Note: the PDK is modified. The flow below ran on ASAP7 with modified .lib files, in which the cells' delays, pin capacitances and power were randomly rescaled. The results are therefore not those of the original ASAP7. The other PDK files (.lef, .gds, wire RC) are unchanged.

File: src/rtl/mips_state_dumper_if.sv
// Dump stream channel: one beat per index carrying the register-file and data-memory words.
interface mips_state_dumper_if #(
   parameter int DATA_W = 32,
   parameter int IDX_W  = 5
);
   logic              dump_valid;
   logic              dump_ready;
   logic [IDX_W-1:0]  dump_idx;
   logic [DATA_W-1:0] dump_rf;
   logic [DATA_W-1:0] dump_dm;

   modport master (output dump_valid, dump_idx, dump_rf, dump_dm, input dump_ready);
   modport slave  (input dump_valid, dump_idx, dump_rf, dump_dm, output dump_ready);
endinterface

File: src/rtl/mips_state_dumper.sv
// Run-and-dump controller: lets the MIPS core run for a cycle budget or until halt,
// then freezes it and streams RF/DM contents out one index per beat.
module mips_state_dumper #(
   parameter int DATA_W     = 32,
   parameter int N_ENTRIES  = 32,
   parameter int IDX_W      = (N_ENTRIES > 1) ? $clog2(N_ENTRIES) : 1,
   parameter int RUN_CYCLES = 140,
   parameter int CNT_W      = 32
) (
   input  logic              clk,
   input  logic              rst,
   input  logic              halt,
   output logic              cpu_hold,
   output logic [IDX_W-1:0]  rf_raddr,
   input  logic [DATA_W-1:0] rf_rdata,
   output logic [IDX_W-1:0]  dm_raddr,
   input  logic [DATA_W-1:0] dm_rdata,
   mips_state_dumper_if.master dump,
   output logic [CNT_W-1:0]  cycles_run,
   output logic              done
);
   localparam logic [CNT_W-1:0] RUN_LAST = CNT_W'(RUN_CYCLES - 1);
   localparam logic [IDX_W-1:0] IDX_LAST = IDX_W'(N_ENTRIES - 1);

   typedef enum logic [1:0] {
      ST_RUN   = 2'd0,
      ST_DUMP  = 2'd1,
      ST_DRAIN = 2'd2,
      ST_DONE  = 2'd3
   } state_e;

   state_e            state_q, state_d;
   logic [CNT_W-1:0]  cycles_q, cycles_d;
   logic [IDX_W-1:0]  idx_q, idx_d;
   logic              valid_q, valid_d;
   logic [IDX_W-1:0]  out_idx_q, out_idx_d;
   logic [DATA_W-1:0] out_rf_q, out_rf_d;
   logic [DATA_W-1:0] out_dm_q, out_dm_d;
   logic              load_s;

   // Next-state, counter, read index and output-register update
   always_comb begin
      state_d   = state_q;
      cycles_d  = cycles_q;
      idx_d     = idx_q;
      valid_d   = valid_q;
      out_idx_d = out_idx_q;
      out_rf_d  = out_rf_q;
      out_dm_d  = out_dm_q;
      load_s    = 1'b0;
      case (state_q)
         ST_RUN: begin
            cycles_d = cycles_q + CNT_W'(1);
            if ((cycles_q == RUN_LAST) || halt) begin
               state_d = ST_DUMP;
            end else begin
               state_d = ST_RUN;
            end
         end
         ST_DUMP: begin
            // The output register refills whenever it is empty or being consumed.
            load_s = !valid_q || dump.dump_ready;
            if (load_s) begin
               out_rf_d  = rf_rdata;
               out_dm_d  = dm_rdata;
               out_idx_d = idx_q;
               valid_d   = 1'b1;
               if (idx_q == IDX_LAST) begin
                  idx_d   = idx_q;
                  state_d = ST_DRAIN;
               end else begin
                  idx_d   = idx_q + IDX_W'(1);
                  state_d = ST_DUMP;
               end
            end else begin
               state_d = ST_DUMP;
            end
         end
         ST_DRAIN: begin
            if (valid_q && dump.dump_ready) begin
               valid_d = 1'b0;
               state_d = ST_DONE;
            end else begin
               state_d = ST_DRAIN;
            end
         end
         ST_DONE: begin
            state_d = ST_DONE;
         end
         default: begin
            state_d = ST_RUN;
         end
      endcase
   end

   // State and datapath registers with synchronous reset
   always_ff @(posedge clk) begin
      if (rst) begin
         state_q   <= ST_RUN;
         cycles_q  <= '0;
         idx_q     <= '0;
         valid_q   <= 1'b0;
         out_idx_q <= '0;
         out_rf_q  <= '0;
         out_dm_q  <= '0;
      end else begin
         state_q   <= state_d;
         cycles_q  <= cycles_d;
         idx_q     <= idx_d;
         valid_q   <= valid_d;
         out_idx_q <= out_idx_d;
         out_rf_q  <= out_rf_d;
         out_dm_q  <= out_dm_d;
      end
   end

   // Status decoded straight from the state register
   always_comb begin
      cpu_hold = (state_q != ST_RUN);
      done     = (state_q == ST_DONE);
   end

   assign rf_raddr        = idx_q;
   assign dm_raddr        = idx_q;
   assign cycles_run      = cycles_q;
   assign dump.dump_valid = valid_q;
   assign dump.dump_idx   = out_idx_q;
   assign dump.dump_rf    = out_rf_q;
   assign dump.dump_dm    = out_dm_q;
endmodule

File: src/flat_wrapper.sv
// flat-port wrapper written by rule: the top's interface ports become plain ports
module mips_state_dumper_flat 
#(
   parameter int DATA_W     = 32,
   parameter int N_ENTRIES  = 32,
   parameter int IDX_W      = (N_ENTRIES > 1) ? $clog2(N_ENTRIES) : 1,
   parameter int RUN_CYCLES = 140,
   parameter int CNT_W      = 32
)
  (clk, rst, halt, cpu_hold, rf_raddr, rf_rdata, dm_raddr, dm_rdata, cycles_run, done, dump_dump_valid, dump_dump_idx, dump_dump_rf, dump_dump_dm, dump_dump_ready);
  mips_state_dumper_if #(.DATA_W(DATA_W), .IDX_W(IDX_W)) dump_i ();
  input  logic clk;
  input  logic rst;
  input  logic halt;
  output logic cpu_hold;
  output logic [IDX_W-1:0] rf_raddr;
  input  logic [DATA_W-1:0] rf_rdata;
  output logic [IDX_W-1:0] dm_raddr;
  input  logic [DATA_W-1:0] dm_rdata;
  output logic [CNT_W-1:0] cycles_run;
  output logic done;
  output wire logic [$bits(dump_i.dump_valid)-1:0] dump_dump_valid;
  output wire logic [$bits(dump_i.dump_idx)-1:0] dump_dump_idx;
  output wire logic [$bits(dump_i.dump_rf)-1:0] dump_dump_rf;
  output wire logic [$bits(dump_i.dump_dm)-1:0] dump_dump_dm;
  input wire logic [$bits(dump_i.dump_ready)-1:0] dump_dump_ready;
  assign dump_dump_valid = dump_i.dump_valid;
  assign dump_dump_idx = dump_i.dump_idx;
  assign dump_dump_rf = dump_i.dump_rf;
  assign dump_dump_dm = dump_i.dump_dm;
  assign dump_i.dump_ready = dump_dump_ready;
  mips_state_dumper #(.DATA_W(DATA_W), .N_ENTRIES(N_ENTRIES), .IDX_W(IDX_W), .RUN_CYCLES(RUN_CYCLES), .CNT_W(CNT_W)) u_core (.clk(clk), .rst(rst), .halt(halt), .cpu_hold(cpu_hold), .rf_raddr(rf_raddr), .rf_rdata(rf_rdata), .dm_raddr(dm_raddr), .dm_rdata(dm_rdata), .dump(dump_i), .cycles_run(cycles_run), .done(done));
endmodule
File: config.mk
export PLATFORM = asap7
export DESIGN_NAME = mips_state_dumper_flat
export DESIGN_NICKNAME = d
export VERILOG_FILES = /design/src/rtl/mips_state_dumper_if.sv /design/src/rtl/mips_state_dumper.sv /design/src/flat_wrapper.sv
export SDC_FILE = /design/constraint.sdc
export NUM_CORES = 1
export LEC_CHECK = 0
export BUFFER_PORTS_ARGS = -buffer_cell BUFx2_ASAP7_75t_R
export CAP_MARGIN = 20
export CORE_MARGIN = 0.5
export CORE_UTILIZATION = 40
export CORNER = WC
export DETAILED_ROUTE_END_ITERATION = 8
export PLACE_DENSITY = 0.65
export SLEW_MARGIN = 5
export SYNTH_ARGS = -nofsm -noshare
export SYNTH_HDL_FRONTEND = slang
export SYNTH_SLANG_ARGS = --single-unit
export TNS_END_PERCENT = 30
export WC_NLDM_LIB_FILES = /design/modified/asap7sc7p5t_AO_RVT_SS_nldm_211120.lib /design/modified/asap7sc7p5t_INVBUF_RVT_SS_nldm_220122.lib /design/modified/asap7sc7p5t_OA_RVT_SS_nldm_211120.lib /design/modified/asap7sc7p5t_SIMPLE_RVT_SS_nldm_211120.lib /design/modified/asap7sc7p5t_SEQ_RVT_SS_nldm_220123.lib
File: constraint.sdc
# times in ps, capacitances in fF
create_clock -name clk -period 350 [get_ports clk]
set_input_delay 52.5 -clock clk [delete_from_list [all_inputs] [get_ports clk]]
set_output_delay 52.5 -clock clk [all_outputs]
set_load 5 [all_outputs]
File: asap7_excerpts/config.mk
# Some lines of asap7/config.mk
# A value set with ?= is a default, which the design's own settings replace.
export DONT_USE_CELLS          = *x1p*_ASAP7* *xp*_ASAP7*
export DONT_USE_CELLS          += SDF* ICG*
export IO_PLACER_H             ?= M4
export IO_PLACER_V             ?= M5
export MIN_ROUTING_LAYER       ?= M2
export MIN_CLK_ROUTING_LAYER   ?= M4
export MAX_ROUTING_LAYER       ?= M7
File: asap7_excerpts/tech.lef
# Some lines of asap7/lef/asap7_tech_1x_201209.lef
LAYER M1
  TYPE ROUTING ;
  DIRECTION VERTICAL ;
  PITCH 0.036 ;
  WIDTH 0.018 ;
END M1
LAYER M2
  TYPE ROUTING ;
  DIRECTION HORIZONTAL ;
  WIDTH 0.018 ;
  PITCH 0.045 0.036 ;
END M2
LAYER M3
  TYPE ROUTING ;
  DIRECTION VERTICAL ;
  PITCH 0.036 ;
  WIDTH 0.018 ;
END M3
LAYER M4
  TYPE ROUTING ;
  DIRECTION HORIZONTAL ;
  PITCH 0.048 ;
  WIDTH 0.024 ;
END M4
LAYER M5
  TYPE ROUTING ;
  DIRECTION VERTICAL ;
  PITCH 0.048 ;
  WIDTH 0.024 ;
END M5
LAYER M6
  TYPE ROUTING ;
  DIRECTION HORIZONTAL ;
  PITCH 0.064 ;
  WIDTH 0.032 ;
END M6
LAYER M7
  TYPE ROUTING ;
  DIRECTION VERTICAL ;
  PITCH 0.064 ;
  WIDTH 0.032 ;
  TYPE ROUTING ;
  DIRECTION VERTICAL ;
END M7
# Some lines of asap7/lef/asap7sc7p5t_28_R_1x_220121a.lef
SITE asap7sc7p5t
  CLASS CORE ;
  SIZE 0.054 BY 0.270 ;
END asap7sc7p5t
File: asap7_excerpts/setRC.tcl
# Some lines of asap7/setRC.tcl
# Resistance in kohm and capacitance in fF, per um of wire. Final timing uses extracted values instead.
set_layer_rc -layer M2 -resistance 4.62311E-02 -capacitance 1.84542E-01
set_layer_rc -layer M3 -resistance 3.63251E-02 -capacitance 1.53955E-01
set_layer_rc -layer M4 -resistance 2.03083E-02 -capacitance 1.89434E-01
set_layer_rc -layer M5 -resistance 1.93005E-02 -capacitance 1.71593E-01
set_layer_rc -layer M6 -resistance 1.18619E-02 -capacitance 1.76146E-01
set_layer_rc -layer M7 -resistance 1.25311E-02 -capacitance 1.47030E-01
set_wire_rc -signal -resistance 3.23151E-02 -capacitance 1.73323E-01
set_wire_rc -clock -resistance 5.13971E-02 -capacitance 1.44549E-01
File: asap7_excerpts/modified/cells.lib
/* modified .lib: these are not the original PDK's values */
/* Excerpt of the modified library that the flow read. Cells: for some kinds of gate, the type with
   the most instances after synthesis of run 1. Some cells of the worst setup path after layout of
   run 1 are included. Delay tables are given for some arcs of that path, cut to the rows and
   columns near its slews and loads. Of an arc's conditions, only those that set its delay on the
   path are kept. Further tables are examples, with their first few index points only. All files
   have the units and conditions of the first. Everything else is left out. */
/* /design/modified/asap7sc7p5t_AO_RVT_SS_nldm_211120.lib (modified) */
library (asap7sc7p5t_AO_RVT_SS_nldm_211120) {
  delay_model : table_lookup;
  capacitive_load_unit (1,ff);
  leakage_power_unit : "1pW";
  time_unit : "1ps";
  voltage_unit : "1V";
  nom_voltage : 0.63;
  lu_table_template (delay_template_7x7_x1) {
    variable_1 : input_net_transition;
    variable_2 : total_output_net_capacitance;
  }
  cell (AO21x1_ASAP7_75t_R) {
    area : 0.08748;
    leakage_power () {
      value : 1595.57;
    }
    pin (Y) {
      direction : output;
      function : "(A1 * A2) + (B)";
      timing () {
        related_pin : "A1";
        timing_sense : positive_unate;
        timing_type : combinational;
        cell_rise (delay_template_7x7_x1) {
          index_1 ("5, 10, 20");
          index_2 ("0.72, 1.44, 2.88");
          values ( \
            "14.2276, 17.2552, 22.8331", \
            "14.9557, 17.985, 23.5622", \
            "16.3639, 19.3735, 24.9524" \
          );
        }
      }
    }
    pin (A1) {
      direction : input;
      capacitance : 0.545376;
    }
    pin (A2) {
      direction : input;
      capacitance : 0.559947;
    }
    pin (B) {
      direction : input;
      capacitance : 0.560889;
    }
  }
}
/* /design/modified/asap7sc7p5t_INVBUF_RVT_SS_nldm_220122.lib (modified) */
library (asap7sc7p5t_INVBUF_RVT_SS_nldm_211120) {
  lu_table_template (delay_template_7x7_x1) {
    variable_1 : input_net_transition;
    variable_2 : total_output_net_capacitance;
  }
  power_lut_template (power_template_7x7_x1) {
    variable_1 : input_transition_time;
    variable_2 : total_output_net_capacitance;
  }
  cell (BUFx2_ASAP7_75t_R) {
    area : 0.0729;
    leakage_power () {
      value : 2187.64;
    }
    pin (Y) {
      direction : output;
      function : "A";
      timing () {
        related_pin : "A";
        timing_sense : positive_unate;
        timing_type : combinational;
        cell_rise (delay_template_7x7_x1) {
          index_1 ("5, 10, 20");
          index_2 ("1.44, 2.88, 5.76");
          values ( \
            "18.5494, 22.5756, 29.9177", \
            "19.9912, 24.0355, 31.302", \
            "22.7217, 26.7295, 34.0783" \
          );
        }
      }
      internal_power () {
        related_pin : "A";
        rise_power (power_template_7x7_x1) {
          index_1 ("5, 10, 20");
          index_2 ("1.44, 2.88, 5.76");
          values ( \
            "0.168429, 0.1761, 0.182104", \
            "0.1661, 0.173515, 0.179582", \
            "0.160977, 0.16726, 0.173666" \
          );
        }
      }
    }
    pin (A) {
      direction : input;
      capacitance : 0.47611;
    }
  }
  cell (INVx1_ASAP7_75t_R) {
    area : 0.04374;
    leakage_power () {
      value : 537.44;
    }
    pin (Y) {
      direction : output;
      function : "!A";
      timing () {
        related_pin : "A";
        timing_sense : negative_unate;
        timing_type : combinational;
        cell_rise (delay_template_7x7_x1) {
          index_1 ("5, 10");
          index_2 ("0.72, 1.44");
          values ( \
            "6.65714, 9.79761", \
            "7.84269, 11.0048" \
          );
        }
      }
    }
    pin (A) {
      direction : input;
      capacitance : 0.451437;
    }
  }
}
/* /design/modified/asap7sc7p5t_OA_RVT_SS_nldm_211120.lib (modified) */
library (asap7sc7p5t_OA_RVT_SS_nldm_211120) {
  lu_table_template (delay_template_7x7_x1) {
    variable_1 : input_net_transition;
    variable_2 : total_output_net_capacitance;
  }
  power_lut_template (power_template_7x7_x1) {
    variable_1 : input_transition_time;
    variable_2 : total_output_net_capacitance;
  }
  cell (OA211x2_ASAP7_75t_R) {
    area : 0.11664;
    leakage_power () {
      value : 2491.64;
    }
    pin (Y) {
      direction : output;
      function : "(A1 * B * C) + (A2 * B * C)";
      timing () {
        related_pin : "A1";
        timing_sense : positive_unate;
        timing_type : combinational;
        cell_rise (delay_template_7x7_x1) {
          index_1 ("5, 10, 20");
          index_2 ("1.44, 2.88");
          values ( \
            "40.1039, 47.0199", \
            "41.5747, 48.4737", \
            "44.7137, 51.6328" \
          );
        }
      }
      internal_power () {
        related_pin : "C";
        when : "(!A1 * A2 * B)";
        rise_power (power_template_7x7_x1) {
          index_1 ("5, 10");
          index_2 ("1.44, 2.88, 5.76");
          values ( \
            "0.220632, 0.226414, 0.234635", \
            "0.219595, 0.225393, 0.233691" \
          );
        }
      }
    }
    pin (A1) {
      direction : input;
      capacitance : 0.443468;
    }
    pin (A2) {
      direction : input;
      capacitance : 0.471775;
    }
    pin (B) {
      direction : input;
      capacitance : 0.357643;
    }
    pin (C) {
      direction : input;
      capacitance : 0.367653;
    }
  }
}
/* /design/modified/asap7sc7p5t_SIMPLE_RVT_SS_nldm_211120.lib (modified) */
library (asap7sc7p5t_SIMPLE_RVT_SS_nldm_211120) {
  lu_table_template (delay_template_7x7_x1) {
    variable_1 : input_net_transition;
    variable_2 : total_output_net_capacitance;
  }
  cell (AND2x2_ASAP7_75t_R) {
    area : 0.08748;
    leakage_power () {
      value : 1332.49;
    }
    pin (Y) {
      direction : output;
      function : "(A * B)";
    }
    pin (A) {
      direction : input;
      capacitance : 0.331147;
    }
    pin (B) {
      direction : input;
      capacitance : 0.362887;
    }
  }
  cell (AND2x4_ASAP7_75t_R) {
    area : 0.1458;
    pin (Y) {
      direction : output;
      function : "(A * B)";
      timing () {
        related_pin : "B";
        timing_sense : positive_unate;
        timing_type : combinational;
        cell_rise (delay_template_7x7_x1) {
          index_1 ("5, 10, 20");
          index_2 ("2.88, 5.76");
          values ( \
            "20.3883, 24.6682", \
            "21.562, 25.8345", \
            "24.0979, 28.3567" \
          );
        }
      }
    }
    pin (A) {
      direction : input;
      capacitance : 0.705082;
    }
    pin (B) {
      direction : input;
      capacitance : 0.677006;
    }
  }
  cell (NAND2x1_ASAP7_75t_R) {
    area : 0.08748;
    leakage_power () {
      value : 550.746;
    }
    pin (Y) {
      direction : output;
      function : "(!A) + (!B)";
      timing () {
        related_pin : "A";
        timing_sense : negative_unate;
        timing_type : combinational;
        cell_rise (delay_template_7x7_x1) {
          index_1 ("5, 10, 20");
          index_2 ("0.72, 1.44");
          values ( \
            "9.35964, 12.3275", \
            "10.3877, 13.381", \
            "12.5998, 15.5749" \
          );
        }
      }
    }
    pin (A) {
      direction : input;
      capacitance : 0.887903;
    }
    pin (B) {
      direction : input;
      capacitance : 0.887466;
    }
  }
  cell (NOR2x1_ASAP7_75t_R) {
    area : 0.08748;
    leakage_power () {
      value : 1284.9;
    }
    pin (Y) {
      direction : output;
      function : "(!A * !B)";
      timing () {
        related_pin : "A";
        timing_sense : negative_unate;
        timing_type : combinational;
        cell_rise (delay_template_7x7_x1) {
          index_1 ("5, 10");
          index_2 ("0.72, 1.44");
          values ( \
            "12.4108, 16.5494", \
            "13.8634, 18.0326" \
          );
        }
      }
    }
    pin (A) {
      direction : input;
      capacitance : 0.695752;
    }
    pin (B) {
      direction : input;
      capacitance : 0.707184;
    }
  }
  cell (OR2x2_ASAP7_75t_R) {
    area : 0.08748;
    leakage_power () {
      value : 1143.66;
    }
    pin (Y) {
      direction : output;
      function : "(A) + (B)";
    }
    pin (A) {
      direction : input;
      capacitance : 0.373697;
    }
    pin (B) {
      direction : input;
      capacitance : 0.384589;
    }
  }
  cell (OR4x1_ASAP7_75t_R) {
    area : 0.10206;
    pin (Y) {
      direction : output;
      function : "(A) + (B) + (C) + (D)";
      timing () {
        related_pin : "D";
        timing_sense : positive_unate;
        timing_type : combinational;
        cell_fall (delay_template_7x7_x1) {
          index_1 ("40, 80, 160");
          index_2 ("0.72, 1.44, 2.88");
          values ( \
            "44.6532, 49.1441, 56.3061", \
            "48.5455, 53.0937, 60.2817", \
            "53.4088, 58.1876, 65.6972" \
          );
        }
      }
    }
    pin (A) {
      direction : input;
      capacitance : 0.437651;
    }
    pin (B) {
      direction : input;
      capacitance : 0.402805;
    }
    pin (C) {
      direction : input;
      capacitance : 0.399624;
    }
    pin (D) {
      direction : input;
      capacitance : 0.414707;
    }
  }
  cell (OR5x1_ASAP7_75t_R) {
    area : 0.11664;
    pin (Y) {
      direction : output;
      function : "(A) + (B) + (C) + (D) + (E)";
      timing () {
        related_pin : "C";
        timing_sense : positive_unate;
        timing_type : combinational;
        cell_fall (delay_template_7x7_x1) {
          index_1 ("10, 20, 40");
          index_2 ("2.88, 5.76, 11.52");
          values ( \
            "61.4603, 74.2703, 96.2334", \
            "62.7398, 75.6058, 97.5462", \
            "65.1634, 77.9892, 99.9382" \
          );
        }
      }
      timing () {
        related_pin : "D";
        timing_sense : positive_unate;
        timing_type : combinational;
        cell_fall (delay_template_7x7_x1) {
          index_1 ("10, 20, 40, 80");
          index_2 ("0.72, 1.44, 2.88");
          values ( \
            "50.176, 55.2075, 63.1445", \
            "51.5612, 56.5917, 64.5362", \
            "53.8983, 58.9247, 66.8638", \
            "57.9246, 62.9553, 70.8699" \
          );
        }
      }
    }
    pin (A) {
      direction : input;
      capacitance : 0.381616;
    }
    pin (B) {
      direction : input;
      capacitance : 0.343444;
    }
    pin (C) {
      direction : input;
      capacitance : 0.342223;
    }
    pin (D) {
      direction : input;
      capacitance : 0.343234;
    }
    pin (E) {
      direction : input;
      capacitance : 0.372619;
    }
  }
  cell (XNOR2x1_ASAP7_75t_R) {
    area : 0.17496;
    pin (Y) {
      direction : output;
      function : "(A * B) + (!A * !B)";
      timing () {
        related_pin : "B";
        timing_sense : negative_unate;
        timing_type : combinational;
        when : "!A";
        cell_rise (delay_template_7x7_x1) {
          index_1 ("20, 40, 80");
          index_2 ("0.72, 1.44");
          values ( \
            "13.7741, 17.2699", \
            "16.784, 20.8135", \
            "20.8323, 25.7811" \
          );
        }
      }
    }
    pin (A) {
      direction : input;
      capacitance : 1.22593;
    }
    pin (B) {
      direction : input;
      capacitance : 1.23369;
    }
  }
  cell (XNOR2x2_ASAP7_75t_R) {
    area : 0.16038;
    leakage_power () {
      value : 2033.58;
    }
    pin (Y) {
      direction : output;
      function : "(A * B) + (!A * !B)";
    }
    pin (A) {
      direction : input;
      capacitance : 0.793928;
    }
    pin (B) {
      direction : input;
      capacitance : 0.755736;
    }
  }
}
/* /design/modified/asap7sc7p5t_SEQ_RVT_SS_nldm_220123.lib (modified) */
library (asap7sc7p5t_SEQ_RVT_SS_nldm_220123) {
  lu_table_template (delay_template_7x7) {
    variable_1 : input_net_transition;
    variable_2 : total_output_net_capacitance;
  }
  power_lut_template (passive_power_template_7x1) {
    variable_1 : input_transition_time;
  }
  cell (DFFHQNx1_ASAP7_75t_R) {
    area : 0.2916;
    leakage_power () {
      value : 2046.36;
    }
    pin (QN) {
      direction : output;
      function : "IQN";
      timing () {
        related_pin : "CLK";
        timing_sense : non_unate;
        timing_type : rising_edge;
        cell_fall (delay_template_7x7) {
          index_1 ("10, 20, 40");
          index_2 ("2.88, 5.76");
          values ( \
            "52.5261, 63.3817", \
            "54.5834, 65.4434", \
            "58.4769, 69.3388" \
          );
        }
      }
    }
    pin (CLK) {
      direction : input;
      capacitance : 0.393041;
      internal_power () {
        when : "(!D * !QN)";
        fall_power (passive_power_template_7x1) {
          index_1 ("5, 10, 20");
          values ( \
            "0.564128, 0.561499, 0.556377" \
          );
        }
      }
    }
    pin (D) {
      direction : input;
      capacitance : 0.461759;
    }
    ff (IQN,IQNN) {
      clocked_on : "CLK";
      next_state : "!D";
    }
  }
}
The following results are with the modified .lib, not the original.
## Word-level counts from Yosys, hierarchy flattened

Index checks and enable logic that the tools add are counted.

| word-level totals | value |
|---|---|
| flip-flop bits (word level) | 109 |
| input bits | 68 |
| output and inout port bits | 114 |
| logic and storage cells | 35 |

| cells by class | value |
|---|---|
| add/subtract/negate cells | 2 |
| equality and inequality tests | 7 |
| mux-type cells | 8 |
| bitwise logic cells | 1 |
| reduce and logical (&&, ||, !) cells | 10 |

Operators by type and width:

| cell | count |
|---|---|
| adder 32 x 1 -> 32 bit, second input constant | 1 |
| equality test 32 x 8 -> 1 bit, second input constant | 1 |
| one-hot mux 2 bit (4 select lines) | 1 |
| AND reduction 3 bit | 2 |
| adder 5 x 1 -> 5 bit, second input constant | 1 |
| equality test 5 bit, second input constant | 1 |
| equality test 2 bit, second input constant | 2 |
| 2-to-1 mux 1 bit | 4 |
| 2-to-1 mux 2 bit | 2 |
| != test 2 x 1 -> 1 bit, second input constant | 2 |
| nonzero test 2 bit | 2 |
| equality test 2 x 1 -> 1 bit, second input constant | 1 |
| logical NOT 2 bit | 1 |
| logical OR 1 bit | 2 |
| one-hot mux 1 bit (2 select lines) | 1 |
| AND reduction 2 bit | 1 |
| logical AND 1 bit | 1 |
| logical NOT 1 bit | 1 |
| NOT 1 bit | 1 |

## Logic depth before layout (Yosys ltp)

Gate-level depths: netlist of run 1.

| depth | value |
|---|---|
| word-level depth | 4 |
| gate-level depth with buffers | 8 |
| depth with buffers taken out | 5 |

## Worst setup path after synthesis of run 1

OpenSTA, ideal clock, no wires.

| path | value |
|---|---|
| path type | reg-to-reg |
| from | register u_core.cycles_q[9] (netlist: u_core.cycles_run[9]) |
| to | register u_core.cycles_q[17] (netlist: u_core.cycles_run[17]) |
| data arrival time | 262.4 ps |
| setup slack | 72.4 ps |
| cell stages (with the launch flop) | 7 |
| clock period less this slack | 277.6 ps |
| path through | DFFHQNx1 OR5x1 OR5x1 BUFx6f OR4x1 XNOR2x1 AND2x4 |

| on the way | value |
|---|---|
| cells in the longest elaborated chain, start to end | 1 |

RTL lines:

| item | RTL line | text |
|---|---|---|
| start: declaration | mips_state_dumper.sv:33 | `logic [CNT_W-1:0] cycles_q, cycles_d;` |
| start signal: assignment | mips_state_dumper.sv:108 | `cycles_q <= cycles_d;` |
| adder 32 x 1 -> 32 bit | mips_state_dumper.sv:53 | `cycles_d = cycles_q + CNT_W'(1);` |

No other way between the ends.
A chain may end at the register's enable or synchronous reset.

## Final worst setup path of run 1

Same ends and word-level chain as after synthesis.

## Use of the excerpt's cells after synthesis of run 1

Instances and area:

| cell type | count | area (µm²) |
|---|---|---|
| INVx1 | 110 | 4.811 |
| DFFHQNx1 | 109 | 31.784 |
| BUFx2 | 105 | 7.654 |
| OA211x2 | 70 | 8.165 |
| OR2x2 | 70 | 6.124 |
| AND2x2 | 19 | 1.662 |
| OR4x1 | 15 | 1.531 |
| XNOR2x2 | 12 | 1.925 |
| OR5x1 | 11 | 1.283 |
| NAND2x1 | 10 | 0.875 |
| XNOR2x1 | 9 | 1.575 |
| NOR2x1 | 8 | 0.700 |
| AO21x1 | 4 | 0.350 |
| AND2x4 | 1 | 0.146 |
| other types (14) | 79 | 7.596 |
| total | 632 | 76.180 |

## Worst setup path after layout of run 1, arc by arc

With extracted wires. A load is pins plus wire; the timer also models wire resistance, so a delay can differ from the table's value at that load.

| start of the path | value |
|---|---|
| path type | reg-to-reg |
| launch clock arrival | 71.0 ps |

Arcs:

| cell type | pins | transitions | wire delay to the input (ps) | input transition (ps) | fanout | load capacitance (fF) | cell delay (ps) | output arrival (ps) |
|---|---|---|---|---|---|---|---|---|
| DFFHQNx1 | CLK->QN | rise->fall | 0.0 | 34.9 | 6 | 3.51 | 59.7 | 130.7 |
| OR5x1 | D->Y | fall->fall | 0.2 | 35.5 | 3 | 1.44 | 58.3 | 189.2 |
| OR5x1 | C->Y | fall->fall | 0.2 | 24.2 | 10 | 6.66 | 79.0 | 268.4 |
| OR4x1 | D->Y | fall->fall | 1.1 | 63.5 | 1 | 1.27 | 50.3 | 319.8 |
| XNOR2x1 | B->Y | fall->rise | 0.1 | 20.2 | 1 | 0.79 | 14.1 | 334.0 |
| AND2x4 | B->Y | rise->rise | 0.1 | 17.8 | 1 | 0.50 | 20.0 | 354.1 |

| end of the path | value |
|---|---|
| data arrival time | 354.1 ps |
| data required time | 410.6 ps |
| setup slack | 56.5 ps |

The following results are with the modified .lib, not the original.
==> metrics.md, run 1 <==
| Metric | Value |
|---|---|
| Root Buffer Master | `BUFx4` |
| Cell Area, Synth | `76.18 um2` |
| IO buf count | `181` |
| Ys async rst share | `0%` |
| Crit end category | `flop` |
| Compound-Gate Fraction of Synth Area | `13.53%` |
| Fin Setup TNS | `0 ps` |
| Post-synth top area cell | `DFFHQNx1` |
| Post-synthesis register bit count | `109` |
| Avg WL per Cell | `1.763 um` |
| Main synth FF type | `DFFHQNx1` |
| Max-slew headroom | `64.44%` |
| Synthesized area per cell | `0.1205 um2` |
| Io pins | `182` |
| DRC Markers | `0` |
| Top cells by area, synth | `DFFHQNx1, OA211x2, BUFx2, OR2x2, INVx1` |
| Cell Area, Placed | `84.39 um2` |
| Pin count of the biggest net entering global routing | `40` |
| Fin. Hold Viols | `0` |
| Number of global-route vias before repair | `4914` |
| CP max stage delay | `79 ps` |
| Reg power frac | `56.7%` |
| First-pass GRT wire length | `2233 um` |
| Post-DP HPWL | `1071 um` |
| Drt total wl | `1444 um` |
| Clock group share of total power | `23.4%` |
| Drt pass-1 iters | `3` |
| DRT antenna net count | `0` |
| Die ar. | `219.0 um2` |
| Initial core utilization | `41.14%` |
| Clk_skew | `5.428 ps` |
| TritonCTS Buffers | `9` |
| Crit-path leading delay family | `simple AND/OR/NAND/NOR gates` |
| Total congestion overflow | `0` |
| Largest family of logic cells by synthesized area | `simple AND/OR/NAND/NOR gates` |
| Fill count | `943` |
| GP Congestion | `0.5548` |
| Comb power frac | `19.9%` |
| F_max | `3.407 GHz` |
| Area share of fa/ha/maj cells after synthesis | `0%` |
| Syn Nets | `700` |
| Post-synth top cells | `INVx1, DFFHQNx1, BUFx2, OA211x2, OR2x2` |
| Int Pwr | `530.0 uW` |
| Syn. warnings | `1` |
| Via/cell ratio | `6.391` |
| Finished Cell Area | `86.91 um2` |
| Setup WS post-layout | `56.49 ps` |
| Post-CTS Hold Fix Bufs | `0` |
| Most numerous cell in the Yosys netlist | `INVx1` |
| Setup Viol. Count Final | `0` |
| Fin. max-slew vios | `0` |
| CP max-delay cell | `OR5x1` |
| Worst VDD drop | `0.002190 V` |
| Share of layout cells above drive strength 1 | `53.27%` |
| Worst EP required | `411 ps` |
| Kind of critical path | `reg -> reg` |
| CP Buf/Inv Count | `0` |
| Area share of the largest cell type after synthesis | `41.72%` |
| HP Class | `in -> reg` |
| Final Net Count | `782` |
| TritonCTS clock tree | `done` |
| Simple-gate portion of the synthesized area | `22.14%` |
| Switch Pwr | `167.0 uW` |
| Max Fanout on Critical Path | `10` |
| Seq/Total Area, Yosys | `41.72%` |
| H-tree depth | `3` |
| Area Growth Syn to Fin | `14.09%` |
| Hold_ws | `6.161 ps` |
| LEAKAGE | `0.9843 uW` |
| Xor/xnor share of the synthesized area | `4.593%` |
| Post-CTS Repair Setup Buffers | `0` |
| Worst-path cell chain | `OR5x1, OR5x1, OR4x1, XNOR2x1, AND2x4` |
| Post-layout min period | `293.5 ps` |
| Total number of vias | `5234` |
| Pre-CTS setup slack | `59.84 ps` |
| DIE HEIGHT | `14.80 um` |
| Slew @ Worst Pin | `113.8 ps` |
| Pwr dens | `8031 nW/um2` |
| CP most frequent cell | `OR5x1` |
| Std-Cell Rows | `50` |
| WP data arrival | `354 ps` |
| Netlist cell types | `28` |
| Clock sink total | `109` |
| Net Sw Frac | `23.93%` |
| Total GRT Usage | `7.964%` |
| Clock transition at path regs | `35 ps` |
| Post-CTS sizing | `0` |
| Tcrit/Tclk final | `83.86%` |
| Ant diodes | `0` |
| Die width | `14.80 um` |
| Max_cap viols | `0` |
| Startpoint Class | `flop` |
| Status | `complete, no violations` |
| Post-Synthesis Cells | `632` |
| RSZ-0062 raised after global routing | `no` |
| Skew-Pair Late Insertion Delay | `72 ps` |
| Iteration-0 DRC Markers | `117` |
| Clock Tree Buf Depth | `2` |
| Power Total | `698.0 uW` |
| Total core area | `185.2 um2` |
[placed cells by master, fill, tap and decap left out]
master	n
NAND2x1	10
BUFx4	9
NOR2x1	8
CKINVDCx6p67	3
OR2x2	70
OR3x1	25
OR5x1	11
BUFx3	4
AND2x4	1
AO32x1	1
AND5x1	2
XNOR2x1	9
OA21x2	3
AOI211x1	1
AO21x1	4
AND4x1	6
INVx4	2
XNOR2x2	12
AOI21x1	1
BUFx12f	1
AND3x1	16
AND2x2	19
BUFx2	181
DFFHQNx1	109
OA211x2	70
OR4x2	1
BUFx6f	4
OAI21x1	8
AO221x1	1
INVx2	2
INVx1	109
OR4x1	15
INVx6	1
[power by group through the flow]
stage               Sequential (uW)  Combinational [uW]  Clock [uW]
floorplan                       409                 120           0
global placement                410                 138           0
detailed placement              410                 139           0
CTS                             396                 139         168
global route                    396                 144         177
finish                          396                 139         163
[layout make-up]
cell class	count	area, um2	share of cell area (%)
Multi-Input combinational cell	294	30.68	35.30
Clock inverter	6	1.341	1.543
Timing Repair Buffer	189	14.13	16.26
Tap cell	100	2.916	3.355
Inverter	111	4.884	5.620
Clock buffer	10	1.181	1.359
Sequential cell	109	31.78	36.57
[per-stage QoR]
stage / util [%] / instances
6_report: 46.94 / 819
2_1_floorplan: - / 632
3_5_place_dp: 45.57 / 803
5_1_grt: 46.94 / 819
3_3_place_gp: 45.57 / 803
4_1_cts: 46.94 / 819
[path summary, 6_finish.rpt]
| path | slack (ps) | end | from | cells past startpoint |
|---|---|---|---|---|
| max | 56 | u_core.cycles_run[17] | u_core.cycles_run[9] | 5 |
| min | 6 | u_core.state_q[1] | rst | 2 |
| max reg2reg | 56 | u_core.cycles_run[17] | u_core.cycles_run[9] | 5 |
| min reg2reg | 54 | u_core.state_q[1] | u_core.state_q[1] | 1 |
[worst reg2reg max path, delay by kind of cell (launching register included)]
| family | cells | stage delay (ps) |
|---|---|---|
| flip-flops | 1 | 60 |
| XOR/XNOR | 1 | 14 |
| AND/OR/NAND/NOR | 4 | 209 |
[sequential cells by signal, indices dropped and copies added (netlist names)]
name                    cells
u_core.dm_raddr             5
u_core.dump.dump_valid      1
u_core.dump.dump_dm        32
u_core.dump.dump_idx        5
u_core.state_q              2
u_core.cycles_run          32
u_core.dump.dump_rf        32
[routing by layer]
metal / wire, um / track usage [%]
M2: 546 / 17.84
M4: 169 / 2.808
M3: 650 / 14.97
M6: 0 / 0
M7: 0 / 0
M5: 77 / 3.454
[cells by family (layout without fill, tap and decap cells)]
logic type             after synthesis  in the layout
flip-flops                         109            109
AO/OA/AOI/OAI                       89             89
buffers and inverters              229            316
XOR/XNOR                            21             21
AND/OR/NAND/NOR                    184            184
Note: power is estimated with default switching activity, not from simulation.
==> inputs of run 2 (changes only) <==
- PLACE_DENSITY: 0.65 -> 0.68
- clock period: 350 -> 255 ps (I/O delays scaled with it)
The following results are with the modified .lib, not the original.
==> metrics.md, run 2 (same netlist as run 1, synthesis figures left out) <==
| Metric | Value |
|---|---|
| GP Congestion | `0.5550` |
| Clock transition at path regs | `38 ps` |
| LEAKAGE | `1.145 uW` |
| First-pass GRT wire length | `2424 um` |
| Total GRT Usage | `8.614%` |
| Kind of critical path | `reg -> reg` |
| Die width | `14.80 um` |
| Worst VDD drop | `0.002955 V` |
| Total number of vias | `5601` |
| Worst EP required | `315 ps` |
| Std-Cell Rows | `50` |
| Failing checks | `negative setup slack` |
| Cell Area, Placed | `87.51 um2` |
| Power Total | `968.5 uW` |
| HP Class | `in -> reg` |
| Startpoint Class | `flop` |
| Number of global-route vias before repair | `5346` |
| WP data arrival | `324 ps` |
| Via/cell ratio | `6.483` |
| IO buf count | `181` |
| Fin. max-slew vios | `0` |
| Total core area | `185.2 um2` |
| Clock sink total | `109` |
| RSZ-0062 raised after global routing | `yes` |
| F_max | `3.777 GHz` |
| Root Buffer Master | `BUFx4` |
| H-tree depth | `3` |
| Initial core utilization | `41.14%` |
| Skew-Pair Late Insertion Delay | `72 ps` |
| Drt total wl | `1536 um` |
| Max Fanout on Critical Path | `44` |
| Post-layout min period | `264.8 ps` |
| DRC Markers | `0` |
| Clk_skew | `6.156 ps` |
| Iteration-0 DRC Markers | `146` |
| Setup WS post-layout | `-9.773 ps` |
| Final Net Count | `827` |
| Status | `complete, but fails checks` |
| Tcrit/Tclk final | `103.8%` |
| Setup Viol. Count Final | `83` |
| Area Growth Syn to Fin | `21.32%` |
| DRT antenna net count | `0` |
| Ant diodes | `0` |
| Crit end category | `flop` |
| Post-DP HPWL | `1122 um` |
| Drt pass-1 iters | `4` |
| Fin. Hold Viols | `0` |
| TritonCTS clock tree | `done` |
| Slew @ Worst Pin | `77.85 ps` |
| Pin count of the biggest net entering global routing | `49` |
| Die ar. | `219.0 um2` |
| Finished Cell Area | `92.42 um2` |
| Cell Count, Final, Fillers Out | `864` |
| Fin Setup TNS | `-378.2 ps` |
| Max_cap viols | `0` |
| Clock Tree Buf Depth | `2` |
| Most common cell after layout, fill and taps aside | `BUFx2` |
| Avg WL per Cell | `1.778 um` |
| Max-slew headroom | `75.67%` |
| Placed cell count | `836` |
| Share of layout cells above drive strength 1 | `56.81%` |
| Io pins | `182` |
| Pwr dens | `10480 nW/um2` |
| Total congestion overflow | `0` |
| Most frequent cells in the layout | `BUFx2, DFFHQNx1, INVx1` |
| TritonCTS Buffers | `9` |
| DIE HEIGHT | `14.80 um` |
| Pre-CTS setup slack | `-18.13 ps` |
-- run 2: cell types whose count changed in the layout (fill, tap and decap cells not counted), sizes merged --
cell	delta
BUF	+44
CKINVDC	+1
-- run 2: final cells by class --
class / instances / area [um2]
Timing Repair Buffer: 234 / 19.33
Clock inverter: 7 / 1.735
Sequential cell: 109 / 31.78
Tap cell: 100 / 2.916
Inverter: 111 / 4.913
Multi-Input combinational cell: 294 / 30.82
Clock buffer: 9 / 0.9185
Fill cell: 946 / 92.74
-- run 2: worst max-delay path: stages, from the launching register on --
cell and delay (ps):
DFFHQNx1 55, BUFx3 26, INVx2 7, OA211x2 73, BUFx12f 35, NAND2x1 11, OA211x2 40
-- run 2: routing by layer --
metal	vias up	GRT usage, %	wire length [um]
M1	2198	-	-
M2	2931	19.66	590
M3	368	16.56	696
M4	104	2.383	167
M5	0	3.511	81
M6	0	0	0
M7	-	0	0
-- run 2: final timing paths --
check | start | to | slack [ps] | depth (start not counted)
worst max-delay path | u_core.state_q[0] | u_core.dump.dump_idx[1] | -10 | 6
worst min-delay path | dump_dump_ready | u_core.dump.dump_valid | 6 | 4
worst max register to register | u_core.state_q[0] | u_core.dump.dump_idx[1] | -10 | 6
worst min register to register | u_core.dm_raddr[0] | u_core.dm_raddr[0] | 56 | 1
-- run 2: power by group --
| group | internal [uW] | switching, uW |
|---|---|---|
| clock | 81.6 | 139 |
| sequential | 535 | 6.47 |
| combinational | 108 | 96.1 |
| total | 725 | 242 |
-- run 2: metrics by stage --
step / hold slack (ps) / utilization (%)
finish: 5.571 / 49.91
global route: 0.1651 / 49.91
CTS: 0.3840 / 49.72
detailed placement: 55.84 / 47.26
global placement: 53.91 / 47.26
floorplan: 51.51 / -
-- run 2: what timing repair did --
action                     in CTS  in global routing
hold endpoints to repair        0                  1
setup buffers                   9                  2
setup endpoints to repair      20                 96
hold buffers                    0                  1
gates resized for setup        24                  8
cloned                          1                  0
pin swaps                      54                 16
==> inputs of run 3 (changes only) <==
==> constraint.sdc (replaced) <==
# times in ps, capacitances in fF
create_clock -name clk -period 255 [get_ports clk]
set_input_delay 63.75 -clock clk [delete_from_list [all_inputs] [get_ports clk]]
set_output_delay 63.75 -clock clk [all_outputs]
set_load 5 [all_outputs]
The following results are with the modified .lib, not the original.
==> metrics.md, run 3 (same netlist as run 1, synthesis figures left out) <==
| Metric | Value |
|---|---|
| Clock transition at path regs | `36 ps` |
| DIE HEIGHT | `14.80 um` |
| CP max-delay cell | `OA211x2` |
| Startpoint Class | `flop` |
| Skew-Pair Late Insertion Delay | `72 ps` |
| WP data arrival | `332 ps` |
| CP Buf/Inv Count | `3` |
| IO buf count | `181` |
| Clock sink total | `109` |
| Failing checks | `negative setup slack` |
| Number of global-route vias before repair | `5310` |
| Iteration-0 DRC Markers | `136` |
| Worst VDD drop | `0.002844 V` |
| Total number of vias | `5659` |
| CP max stage delay | `60 ps` |
| Via/cell ratio | `6.467` |
| Clk_skew | `5.385 ps` |
| Switch Pwr | `237.3 uW` |
| Int Pwr | `731.1 uW` |
| Most frequent cells in the layout | `BUFx2, DFFHQNx1, INVx1` |
| HP Class | `in -> reg` |
| Net Sw Frac | `24.47%` |
| Cell Area, Placed | `87.16 um2` |
| Clock group share of total power | `21.5%` |
| Kind of critical path | `reg -> reg` |
| LEAKAGE | `1.295 uW` |
| Die ar. | `219.0 um2` |
| Fin Setup TNS | `-386.1 ps` |
| TritonCTS clock tree | `done` |
| GP Congestion | `0.5378` |
| Std-Cell Rows | `50` |
| Pin count of the biggest net entering global routing | `58` |
| Setup WS post-layout | `-14.36 ps` |
| Final core occ | `51.71%` |
| Max-slew headroom | `68.25%` |
| Most common cell after layout, fill and taps aside | `BUFx2` |
| Worst EP required | `318 ps` |
| Drt total wl | `1641 um` |
| Root Buffer Master | `BUFx4` |
| DRT antenna net count | `0` |
| Finished Cell Area | `95.75 um2` |
| Drt pass-1 iters | `6` |
| Slew @ Worst Pin | `101.6 ps` |
| Worst-path cell chain | `BUFx3, OA211x2, BUFx6f, BUFx12f, OA21x2, NOR2x1` |
| Comb power frac | `22.5%` |
| Share of layout cells above drive strength 1 | `59.48%` |
| Fin. max-slew vios | `0` |
| Setup Viol. Count Final | `75` |
| Status | `complete, but fails checks` |
| Crit-path leading delay family | `compound AO/OA/AOI/OAI gates` |
| Final Net Count | `838` |
| Power Total | `969.8 uW` |
| Pwr dens | `10130 nW/um2` |
| Reg power frac | `56.0%` |
| H-tree depth | `3` |
| Initial core utilization | `41.14%` |
| Tcrit/Tclk final | `105.6%` |
| Ant diodes | `0` |
| TritonCTS Buffers | `9` |
| Total core area | `185.2 um2` |
| Total congestion overflow | `0` |
| Crit end category | `flop` |
| Area Growth Syn to Fin | `25.69%` |
| RSZ-0062 raised after global routing | `yes` |
| F_max | `3.713 GHz` |
| Io pins | `182` |
| Post-layout min period | `269.4 ps` |
| DRC Markers | `0` |
| Avg WL per Cell | `1.875 um` |
| Total GRT Usage | `8.567%` |
| Max_cap viols | `0` |
| Post-DP HPWL | `1138 um` |
| First-pass GRT wire length | `2399 um` |
| Max Fanout on Critical Path | `29` |
| Hold_ws | `26.47 ps` |
| Post-CTS Hold Fix Bufs | `0` |
| Fin. Hold Viols | `0` |
| Die width | `14.80 um` |
| Clock Tree Buf Depth | `2` |
==> run 3: cell types whose count changed in the layout (fill, tap and decap cells not counted), moves of 3 or more <==
cell	before	now
BUFx6f	7	30
BUFx2	178	148
BUFx3	43	58
CKINVDCx6p67	0	3
INVx1	107	93
INVx3	0	4
INVx2	4	16
==> run 3: routing by layer <==
layer	vias to the layer above	share of wire (%)	wire [um]	track usage (%)
M1	2221	-	-	-
M4	104	11	182	2.660
M7	-	0	0	0
M5	0	5.1	83	3.511
M3	399	45	745	16.50
M2	2935	38	629	19.24
M6	0	0	0	0
==> run 3: worst min-delay path: cells and delay by family <==
family | cells | cell delay, ps
buffers and inverters | 2 | 41
AO/OA/AOI/OAI | 1 | 7
==> run 3: area by class of cell <==
class / count / area, um2
Clock buffer: 9 / 0.9185
Sequential cell: 109 / 31.78
Inverter: 111 / 5.147
Timing Repair Buffer: 244 / 22.19
Tap cell: 100 / 2.916
Fill cell: 907 / 89.42
Multi-Input combinational cell: 295 / 31.16
Clock inverter: 7 / 1.633
==> run 3: power by group through the flow <==
stage	logic, uW	registers (uW)	clock network, uW
after floorplan	168	562	0
after global placement	194	562	0
after detailed placement	195	562	0
after CTS	202	543	214
after global routing	226	543	226
final	218	543	209
==> run 3: path summary, 6_finish.rpt <==
check / startpoint / to / slack, ps / cells past startpoint
worst min-delay path: rst / u_core.state_q[1] / 26 / 3
worst max-delay path: u_core.state_q[1] / u_core.dump.dump_idx[0] / -14 / 6
worst max register to register: u_core.state_q[1] / u_core.dump.dump_idx[0] / -14 / 6
worst min register to register: u_core.dm_raddr[0] / u_core.dm_raddr[0] / 57 / 1
==> run 3: timing repair <==
action / CTS / global route
setup endpoints to repair: 37 / 126
setup buffers: 8 / 8
cloned: 1 / 9
pin swaps: 13 / 44
endpoints found under the hold margin: 0 / 0
resized for setup: 38 / 79
==> run 3: stage by stage <==
stage	setup WS, ps	cells
after CTS	-11.59	859
after floorplan	-22.61	632
after global routing	-22.56	875
final	-14.36	875
after detailed placement	-13.27	834
after global placement	-12.02	834
